**config.mk**
```make
export PLATFORM = ihp-sg13g2
export DESIGN_NAME = spi_ram_slave
export DESIGN_NICKNAME = d
export VERILOG_FILES = /design/src/rtl/spi_ram_pkg.sv /design/src/rtl/spi_ram.sv /design/src/rtl/spi_ram_slave.sv
export SDC_FILE = /design/constraint.sdc
export NUM_CORES = 2
export LEC_CHECK = 0
export BUFFER_PORTS_ARGS = -buffer_cell sg13g2_buf_2
export CAP_MARGIN = 0
export CORE_ASPECT_RATIO = 0.8
export CORE_MARGIN = 20
export CORE_UTILIZATION = 35
export DETAILED_ROUTE_END_ITERATION = 10
export GPL_TIMING_DRIVEN = 1
export MAX_ROUTING_LAYER = Metal4
export PLACE_DENSITY = 0.54
export SLEW_MARGIN = 20
export SYNTH_ARGS = -nofsm -noshare
export SYNTH_HDL_FRONTEND = slang
export SYNTH_SLANG_ARGS = --single-unit
export TNS_END_PERCENT = 50
```
**constraint.sdc**
```tcl
create_clock -name clk -period 1.4 [get_ports clk]
set_input_delay 0.07 -clock clk [delete_from_list [all_inputs] [get_ports clk]]
set_output_delay 0.07 -clock clk [all_outputs]
set_load 0.01 [all_outputs]
```
**src/rtl/spi_ram_pkg.sv**
```systemverilog
// -----------------------------------------------------------------------------
// spi_ram_pkg
//   Shared types and constants for the SPI-attached 256x8 RAM target.
//   - state_e      : framing FSM states of spi_ram_slave
//   - CMD_*        : 2-bit command codes carried in rx_data[9:8]
//   - DEFAULT_*    : default memory geometry
//   - RX_BITS / RX_LAST : length of the command/data word shifted per frame
//   - TX_BITS      : number of MISO clocks per read-data frame
// -----------------------------------------------------------------------------
package spi_ram_pkg;

    localparam int DEFAULT_MEM_DEPTH = 256;
    localparam int DEFAULT_ADDR_SIZE = 8;

    // A frame carries 10 bits after the select bit: 2 command bits + 8 payload.
    localparam logic [3:0] RX_BITS = 4'd10;
    localparam logic [3:0] RX_LAST = 4'd9;

    // Read data is serialized as one byte, MSB first.
    localparam logic [3:0] TX_BITS = 4'd8;

    localparam logic [1:0] CMD_WR_ADDR = 2'b00;
    localparam logic [1:0] CMD_WR_DATA = 2'b01;
    localparam logic [1:0] CMD_RD_ADDR = 2'b10;
    localparam logic [1:0] CMD_RD_DATA = 2'b11;

    typedef enum logic [2:0] {
        IDLE      = 3'd0,
        CHK_CMD   = 3'd1,
        WRITE     = 3'd2,
        READ_ADD  = 3'd3,
        READ_DATA = 3'd4
    } state_e;

endpackage

```
**src/rtl/spi_ram.sv**
```systemverilog
// -----------------------------------------------------------------------------
// spi_ram
//   Single-port RAM with a 10-bit command/data interface. Each rx_valid pulse
//   delivers one word: din[9:8] selects the command, din[7:0] the payload.
//     00 : latch write address
//     01 : write payload to mem[write address]
//     10 : latch read address
//     11 : load mem[read address] into dout, pulse tx_valid for one cycle
//   Addresses never auto-increment. Memory contents are not reset.
//
// Ports
//   clk      in   system clock
//   rst      in   synchronous active-high reset (address regs, dout, tx_valid)
//   din      in   [9:0] command/data word
//   rx_valid in   one-cycle strobe qualifying din
//   dout     out  [7:0] read data
//   tx_valid out  one-cycle strobe, dout freshly loaded
// -----------------------------------------------------------------------------
module spi_ram
    import spi_ram_pkg::*;
#(
    parameter int MEM_DEPTH = DEFAULT_MEM_DEPTH,
    parameter int ADDR_SIZE = DEFAULT_ADDR_SIZE
) (
    input  logic       clk,
    input  logic       rst,
    input  logic [9:0] din,
    input  logic       rx_valid,
    output logic [7:0] dout,
    output logic       tx_valid
);

    logic [7:0]           mem [MEM_DEPTH];
    logic [ADDR_SIZE-1:0] wr_addr;
    logic [ADDR_SIZE-1:0] rd_addr;
    logic [1:0]           cmd;
    logic [ADDR_SIZE-1:0] payload_addr;
    logic                 mem_we;

    assign cmd          = din[9:8];
    assign payload_addr = din[ADDR_SIZE-1:0];
    // Reset wins over a coincident write strobe.
    assign mem_we       = !rst && rx_valid && (cmd == CMD_WR_DATA);

    // Address/output registers (reset).
    always_ff @(posedge clk) begin
        if (rst) begin
            wr_addr  <= '0;
            rd_addr  <= '0;
            dout     <= '0;
            tx_valid <= 1'b0;
        end else begin
            tx_valid <= 1'b0;
            if (rx_valid) begin
                case (cmd)
                    CMD_WR_ADDR: wr_addr <= payload_addr;
                    CMD_WR_DATA: ;
                    CMD_RD_ADDR: rd_addr <= payload_addr;
                    CMD_RD_DATA: begin
                        dout     <= mem[rd_addr];
                        tx_valid <= 1'b1;
                    end
                    default: ;
                endcase
            end
        end
    end

    // Storage array: deliberately has no reset so contents survive rst.
    always_ff @(posedge clk) begin
        if (mem_we) begin
            mem[wr_addr] <= din[7:0];
        end
    end

endmodule

```
**src/rtl/spi_ram_slave.sv**
```systemverilog
// -----------------------------------------------------------------------------
// spi_ram_slave
//   SPI mode-0 slave (MSB first, sampled on the system clock) fronting a
//   256x8 RAM. A frame is: SS_n low, one select bit, then 10 bits shifted into
//   rx_data. When the 10th bit arrives rx_valid pulses and the RAM decodes
//   rx_data[9:8]. A read-data word makes the RAM pulse tx_valid; the byte is
//   then returned on MISO MSB first, one bit per clock, while SS_n stays low.
//
//   The select bit only steers the FSM; the RAM acts on rx_data[9:8] alone.
//   rd_addr_flag alternates the select=1 path between READ_ADD and READ_DATA:
//   set when a READ_ADD frame completes, cleared when a READ_DATA frame does.
//
//   Handshake: rx_valid and tx_valid are single-cycle strobes with no ready;
//   the consumer must act on the cycle they are high.
//
//   SS_n high forces IDLE on the next edge, clears the bit counter and shift
//   register and drives MISO to 0. An aborted frame never raises rx_valid.
//   Bits after the 10th in a frame are ignored until SS_n returns high.
//
// Ports
//   clk   in   system clock; MOSI/SS_n sampled and MISO updated on rising edge
//   rst   in   synchronous active-high reset, priority over SS_n
//   MOSI  in   serial data in
//   SS_n  in   active-low slave select
//   MISO  out  serial read data; 0 whenever not shifting a byte out
// -----------------------------------------------------------------------------
module spi_ram_slave
    import spi_ram_pkg::*;
#(
    parameter int MEM_DEPTH = DEFAULT_MEM_DEPTH,
    parameter int ADDR_SIZE = DEFAULT_ADDR_SIZE
) (
    input  logic clk,
    input  logic rst,
    input  logic MOSI,
    input  logic SS_n,
    output logic MISO
);

    state_e     state;
    state_e     next_state;

    logic [3:0] bit_cnt;
    logic [9:0] rx_data;
    logic       rx_valid;
    logic       rd_addr_flag;

    logic [7:0] tx_data;
    logic       tx_valid;
    logic [7:0] tx_shift;
    logic [3:0] tx_cnt;

    logic       in_frame_body;
    logic       shift_en;
    logic       last_bit;

    assign in_frame_body = (state == WRITE) || (state == READ_ADD) ||
                           (state == READ_DATA);
    // Stop shifting once 10 bits are in; extra bits are dropped.
    assign shift_en      = in_frame_body && !SS_n && (bit_cnt != RX_BITS);
    assign last_bit      = shift_en && (bit_cnt == RX_LAST);

    // ---------------------------------------------------------------------
    // Framing FSM
    // ---------------------------------------------------------------------
    always_ff @(posedge clk) begin
        if (rst) begin
            state <= IDLE;
        end else begin
            state <= next_state;
        end
    end

    always_comb begin
        next_state = state;
        case (state)
            IDLE: begin
                if (!SS_n) next_state = CHK_CMD;
            end
            CHK_CMD: begin
                if (SS_n)               next_state = IDLE;
                else if (!MOSI)         next_state = WRITE;
                else if (!rd_addr_flag) next_state = READ_ADD;
                else                    next_state = READ_DATA;
            end
            WRITE, READ_ADD, READ_DATA: begin
                if (SS_n) next_state = IDLE;
            end
            default: next_state = IDLE;
        endcase
    end

    // ---------------------------------------------------------------------
    // Receive shifter, bit counter, rx_valid strobe, read-path flag
    // ---------------------------------------------------------------------
    always_ff @(posedge clk) begin
        if (rst) begin
            bit_cnt      <= '0;
            rx_data      <= '0;
            rx_valid     <= 1'b0;
            rd_addr_flag <= 1'b0;
        end else begin
            rx_valid <= last_bit;

            if (SS_n || (state == IDLE)) begin
                bit_cnt <= '0;
                rx_data <= '0;
            end else if (shift_en) begin
                bit_cnt <= bit_cnt + 4'd1;
                rx_data <= {rx_data[8:0], MOSI};
            end

            // Only completed frames move the flag; aborts leave it alone.
            if (last_bit && (state == READ_ADD)) begin
                rd_addr_flag <= 1'b1;
            end else if (last_bit && (state == READ_DATA)) begin
                rd_addr_flag <= 1'b0;
            end
        end
    end

    // ---------------------------------------------------------------------
    // Transmit serializer. The byte is captured on the tx_valid cycle and
    // MISO starts with bit 7 on the following edge, so MISO is purely
    // registered and the first data bit lags tx_valid by one clock.
    // ---------------------------------------------------------------------
    always_ff @(posedge clk) begin
        if (rst || SS_n) begin
            tx_shift <= '0;
            tx_cnt   <= '0;
            MISO     <= 1'b0;
        end else if (tx_valid) begin
            tx_shift <= tx_data;
            tx_cnt   <= TX_BITS;
            MISO     <= 1'b0;
        end else if (tx_cnt != 4'd0) begin
            MISO     <= tx_shift[7];
            tx_shift <= {tx_shift[6:0], 1'b0};
            tx_cnt   <= tx_cnt - 4'd1;
        end else begin
            MISO     <= 1'b0;
        end
    end

    // ---------------------------------------------------------------------
    // Memory
    // ---------------------------------------------------------------------
    spi_ram #(
        .MEM_DEPTH (MEM_DEPTH),
        .ADDR_SIZE (ADDR_SIZE)
    ) u_ram (
        .clk      (clk),
        .rst      (rst),
        .din      (rx_data),
        .rx_valid (rx_valid),
        .dout     (tx_data),
        .tx_valid (tx_valid)
    );

endmodule

```
# Word-level counts from Yosys, hierarchy flattened

Memories as Yosys holds them, arrays and structs flattened. A register that Yosys moved wholly into a read port is not among the register bits.
Cells that the tools add are included.

Bits in registers: 49
RAM bits: 2,048
Input bits: 4
Output and inout bits: 1
Memories kept: 1

Memories:

| name      | depth | bits a word | rd ports | clocked after Yosys merged registers in | wr ports | line          | RTL |
|---|---|---|---|---|---|---|---|
| u_ram.mem | 256   | 8           | 1        | 1                                       | 1        | spi_ram.sv:33 | `logic [7:0] mem [MEM_DEPTH];` |

$add $sub $neg: 2
Eq/ne operators: 11
Mux-type cells: 15
Bitwise operators: 2
Reduce and logical (&&, ||, !) cells: 27

Operators with widths:

| kind                                                 | number |
|---|---|
| 2-to-1 mux 8 bit                                     | 2 |
| 2-to-1 mux 3 bit                                     | 5 |
| case mux 3 bit (3 select lines)                      | 1 |
| 2-to-1 mux 4 bit                                     | 2 |
| AND reduction 2 bit                                  | 4 |
| logical AND 1 bit                                    | 7 |
| equality test 3 x 2 -> 1 bit (second input constant) | 2 |
| OR reduction 2 bit                                   | 3 |
| OR reduction 3 bit                                   | 2 |
| 2-to-1 mux 1 bit                                     | 5 |
| adder 4 x 1 -> 4 bit (second input constant)         | 1 |
| equality test 2 bit (second input constant)          | 2 |
| equality test 4 bit (second input constant)          | 1 |
| logical OR 1 bit                                     | 4 |
| inequality test 2 bit (second input constant)        | 2 |
| inequality test 4 bit (second input constant)        | 1 |
| nonzero test 2 bit                                   | 2 |
| nonzero test 4 bit                                   | 1 |
| subtractor 4 x 1 -> 4 bit (second input constant)    | 1 |
| equality test 3 x 1 -> 1 bit (second input constant) | 1 |
| equality test 3 bit (second input constant)          | 1 |
| zero test 3 bit                                      | 1 |
| equality test 2 x 1 -> 1 bit (second input constant) | 1 |
| zero test 1 bit                                      | 2 |
| 2 further kinds                                      | 3 |

# Longest topological paths before layout

Depth after elaboration: 9
Mapped depth: 12

# Hierarchy

Synthesis repeated with hierarchy kept, for this count alone.

Cells, all modules: 6,857
Area, all modules: 184,001.7 µm²

By module, submodules not included:

| module        | instances | cells each | area each (µm²) | sequential area each (µm²) |
|---|---|---|---|---|
| spi_ram       | 1         | 6,700      | 181,064.3       | 101,553.8 |
| spi_ram_slave | 1         | 157        | 2,937.4         | 1,567.6 |

# Least setup slack after synthesis

Ideal clock, no wire load.

Path kind: register to register
From: reg rx_data[8]
To: mem u_ram.mem[157][0]
Setup time: 0.123 ns
Arrival: 1.356 ns
Data required time: 1.277 ns
Slack: -0.079 ns
Cell stages (with the launch flop): 13
Path buffers: 5
Period minus slack after synthesis: 1.479 ns
Cells stage by stage: dfrbpq_1 -> buf_16 -> nand2_2 -> nor3_2 -> nor2b_2 -> and2_2 -> buf_8 -> nand3_1 -> buf_8 -> buf_16 -> nor2_2 -> buf_8 -> mux2_2

Cells in the longest elaborated chain, start to end: 4

RTL lines:

| what                                   | line                 | RTL |
|---|---|---|
| start: declaration                     | spi_ram_slave.sv:44  | `logic [9:0] rx_data;` |
| start signal: assignment               | spi_ram_slave.sv:110 | `rx_data <= {rx_data[8:0], MOSI};` |
| equality test 2 x 1 -> 1 bit           | spi_ram.sv:43        | `assign mem_we = !rst && rx_valid && (cmd == CMD_WR_DATA);` |
| logical AND 1 bit                      | spi_ram.sv:43        |  |
| 2-to-1 mux 1 bit                       | spi_ram.sv:71        | `if (mem_we) begin` |
| 2-to-1 mux 1 bit (implied by the code) | spi_ram.sv:72        | `mem[wr_addr] <= din[7:0];` |
| end: declaration                       | spi_ram.sv:33        |  |

Every way passes these cells.

==> metrics.csv <==
metric,value,unit
status,finished with violations,
violations,setup timing,
p_per_area,603.9,mW/mm²
grt_usage,13.48,%
worstMarginPinSlew,0.5062,ns
drt-initial-drc-count,2799,
ant_nets,0,
layoutNonFillerInstCount,10710,
reg2reg_slack,-0.78,ns
min_period_over_period,155.6,%
finalCriticalPeriod,2.179,ns
slew_headroom,79.81,%
dieWidth,851.1,µm
die-area,0.5863,mm²
avgSynthCellArea,26.94,µm²
r2r-start,u_ram.rd_addr[2]$_SDFFE_PP0P_,
drive_gt1_share,17.51,%
r2r_end,u_ram.dout[0]$_SDFFE_PP0P_,
cts_buffers,337,
start_util,35.36,%
crit_start,u_ram.rd_addr[2]$_SDFFE_PP0P_,
path_max_fanout,6,
clkTransAtPathRegs,0.03,ns
num-nets-final,10660,
grt_max_degree,9,
dpl.hpwl,349400,µm
yosysWarningCount,1,
coreArea,0.5210,mm²
cp.arrival,2.50,ns
ctsHtreeMaxLevel,6,
wire_per_inst,42.81,µm
cts_sinks,2105,
grt_pass1_vias,70510,
cp-end-kind,flip-flop,
synthCells,6838,
gp_congestion,0.6106,
grt_pass1_wl,639600,µm
root_buffer,buf_16,
grt_antenna_before_repair,0,
fin_hold_ws,0.2944,ns
clockBufferDepth,4,
ys_seq_elements,2105,
slew_violations,0,
hold_viol,0,
syn_area,0.1842,mm²
crit_required,1.72,ns
final_util,45.54,%
clock_latency,0.46,ns
cts_tree,done,
rows,170,
io_pins,5,
cp-start-kind,flip-flop,
setup_tns,-339.83,ns
rr_worst_depth,14,
drcViolationCount,0,
report.final.setup_viol,2069,
dp_cells,10240,
drv_fanout,0,
grt_overflow_total,0,
rsz0062_at_grt,true,
syn_to_final_growth,28.80,%
synth_cell_types,42,
min-delay-start,MOSI,
port_buffers,4,
viasPerCell,5.901,
p_leak,19710,nW
hold_path_depth,4,
hp-class,primary input to flip-flop,
yosysSeqAreaShare,55.98,%
crit_type,flip-flop to flip-flop,
max_freq,0.4590,GHz
hold_end,rx_data[0]$_SDFFE_PP0P_,
fin_ws,-0.7788,ns
die_y,688.9,µm
wl,458600,µm
num_vias,63210,
maxCapViolCount,0,
taps,0,
peakVddDrop,26830,µV
diodes,0,
drtPass1Iterations,4,
synth-main-ff-cell,dfrbpq_1,
finClkSkew,0.02213,ns
synth_stat cells (15+ instances only):
cell type	count	area, µm²
nand2_1	200	1452
buf_2	122	1107
nand2_2	32	348.4
nand4_1	19	206.8
nor3_1	42	381.0
dfrbpq_1	2105	103100
mux4_1	500	19050
nor2b_1	26	235.9
buf_1	287	2083
or2_1	15	136.1
nand2b_1	140	1270
a221oi_1	48	696.7
buf_4	184	2671
nand3_1	51	462.7
inv_1	19	103.4
mux2_1	2069	37540
a22oi_1	63	683.5
and2_1	36	326.6
a21oi_1	77	698.5
buf_8	226	5331
nor2_2	50	544.3
o21ai_1	185	1678
mux2_2	65	1297
nor2_1	212	1539
per-stage QoR:
step | setup slack, ns | total power, mW | cell area, µm²
6_report | -0.7788 | 143.3 | 237300
5_1_grt | -0.8745 | 145.7 | 237300
4_1_cts | -0.7569 | 143.2 | 235800
3_5_place_dp | -0.9859 | 82.76 | 214600
3_3_place_gp | -0.9756 | 82.75 | 214500
2_1_floorplan | -0.04062 | 82.73 | 199500
flip-flops by register name, summed over array words and instances, names as in the netlist, 3 cells and up:
signal,flops
state,3
u_ram.wr_addr,8
u_ram.mem,2048
tx_cnt,4
bit_cnt,4
u_ram.rd_addr,8
tx_shift,8
rx_data,10
u_ram.dout,8
repair_timing:
action                      CTS  global route
pin swaps                   116            89
setup endpoints to repair  2025          2063
hold buffers                  4             0
hold endpoints to repair     12             0
setup buffers                48            46
gates resized for setup     341           176
how the worst max path moves through the flow:
| stage | depth (start not counted) | to |
|---|---|---|
| final | 14 | u_ram.dout[0]$_SDFFE_PP0P_ |
| after global routing | 11 | u_ram.dout[6]$_SDFFE_PP0P_ |
| after CTS | 11 | u_ram.dout[6]$_SDFFE_PP0P_ |
| after detailed placement | 11 | u_ram.dout[6]$_SDFFE_PP0P_ |
| after global placement | 11 | u_ram.dout[6]$_SDFFE_PP0P_ |
| after floorplan | 12 | u_ram.mem[157][0]$_DFFE_PP_ |
cell type report:
cell class | instances | area, µm²
multi-input combinational | 3878 | 69930
fill | 28560 | 283700
clock buffer | 394 | 17870
timing repair buffer | 2207 | 30920
clock inverter | 1 | 7.258
inverter | 22 | 134.3
sequential | 2105 | 103100
tie | 2105 | 15280
logic make-up (layout without fill, tap and decap cells):
logic type | count (synthesis) | after routing | share of synthesized area [%]
muxes | 2634 | 2634 | 31.43
xor gates and xnor gates | 4 | 4 | 0.03152
DFF | 2105 | 2105 | 55.98
and+or+nand+nor | 861 | 861 | 4.009
buffers and inverters | 854 | 2624 | 6.467
AOI/OAI and AO/OA | 379 | 379 | 2.081
other | 1 | 2105 | 0.003940
placed cells by master, fill, tap and decap left out, types with 4 or more instances in the layout:
cell type      count
nor3_1            34
a21oi_2            8
dlygate4sd3_1      4
dfrbpq_2           4
nor4_1             8
mux4_1           500
and3_1             6
buf_8            519
buf_2            300
mux2_1          2063
o21ai_1          185
buf_4            191
nor2_1           117
or2_1             13
buf_16           511
nand2_2           93
nor4_2             5
nor3_2             9
a22oi_1           63
nor2b_2            5
nand4_1           19
nor2_2           145
and2_1            34
inv_1             18
nand3_1           51
a221oi_1          48
buf_1           1076
or3_1              7
a21o_1             6
a21oi_1           69
nand2_1          139
tiehi           2105
dfrbpq_1        2101
nand2b_1         136
mux2_2            71
nand2b_2           5
nor2b_1           24
critical path, cell delays in order, from the launching register on:
cell and delay, ns:
dfrbpq_2 0.20, buf_16 0.10, buf_16 0.08, buf_4 0.09
buf_2 0.11, mux4_1 0.23, inv_1 0.05, a221oi_1 0.23
buf_4 0.18, nor3_2 0.05, nand3_1 0.08, buf_4 0.12
nand4_1 0.20, or4_1 0.25, a21oi_1 0.07
where the power goes:
part | total [mW] | internal [mW] | switching [mW]
Clock | 61.1 | 40.9 | 20.2
Combinational | 0.718 | 0.0205 | 0.696
Sequential | 81.5 | 81.5 | 0.00199
routing by layer:
layer / GRT usage (%) / vias up / wire, µm
Metal4: 0.2889 / 0 / 8423
Metal1: - / 32590 / -
Metal3: 18.73 / 731 / 238500
Metal5: - / - / 0
Metal2: 20.17 / 29900 / 211700
Note: power is estimated with default switching activity, not from simulation.
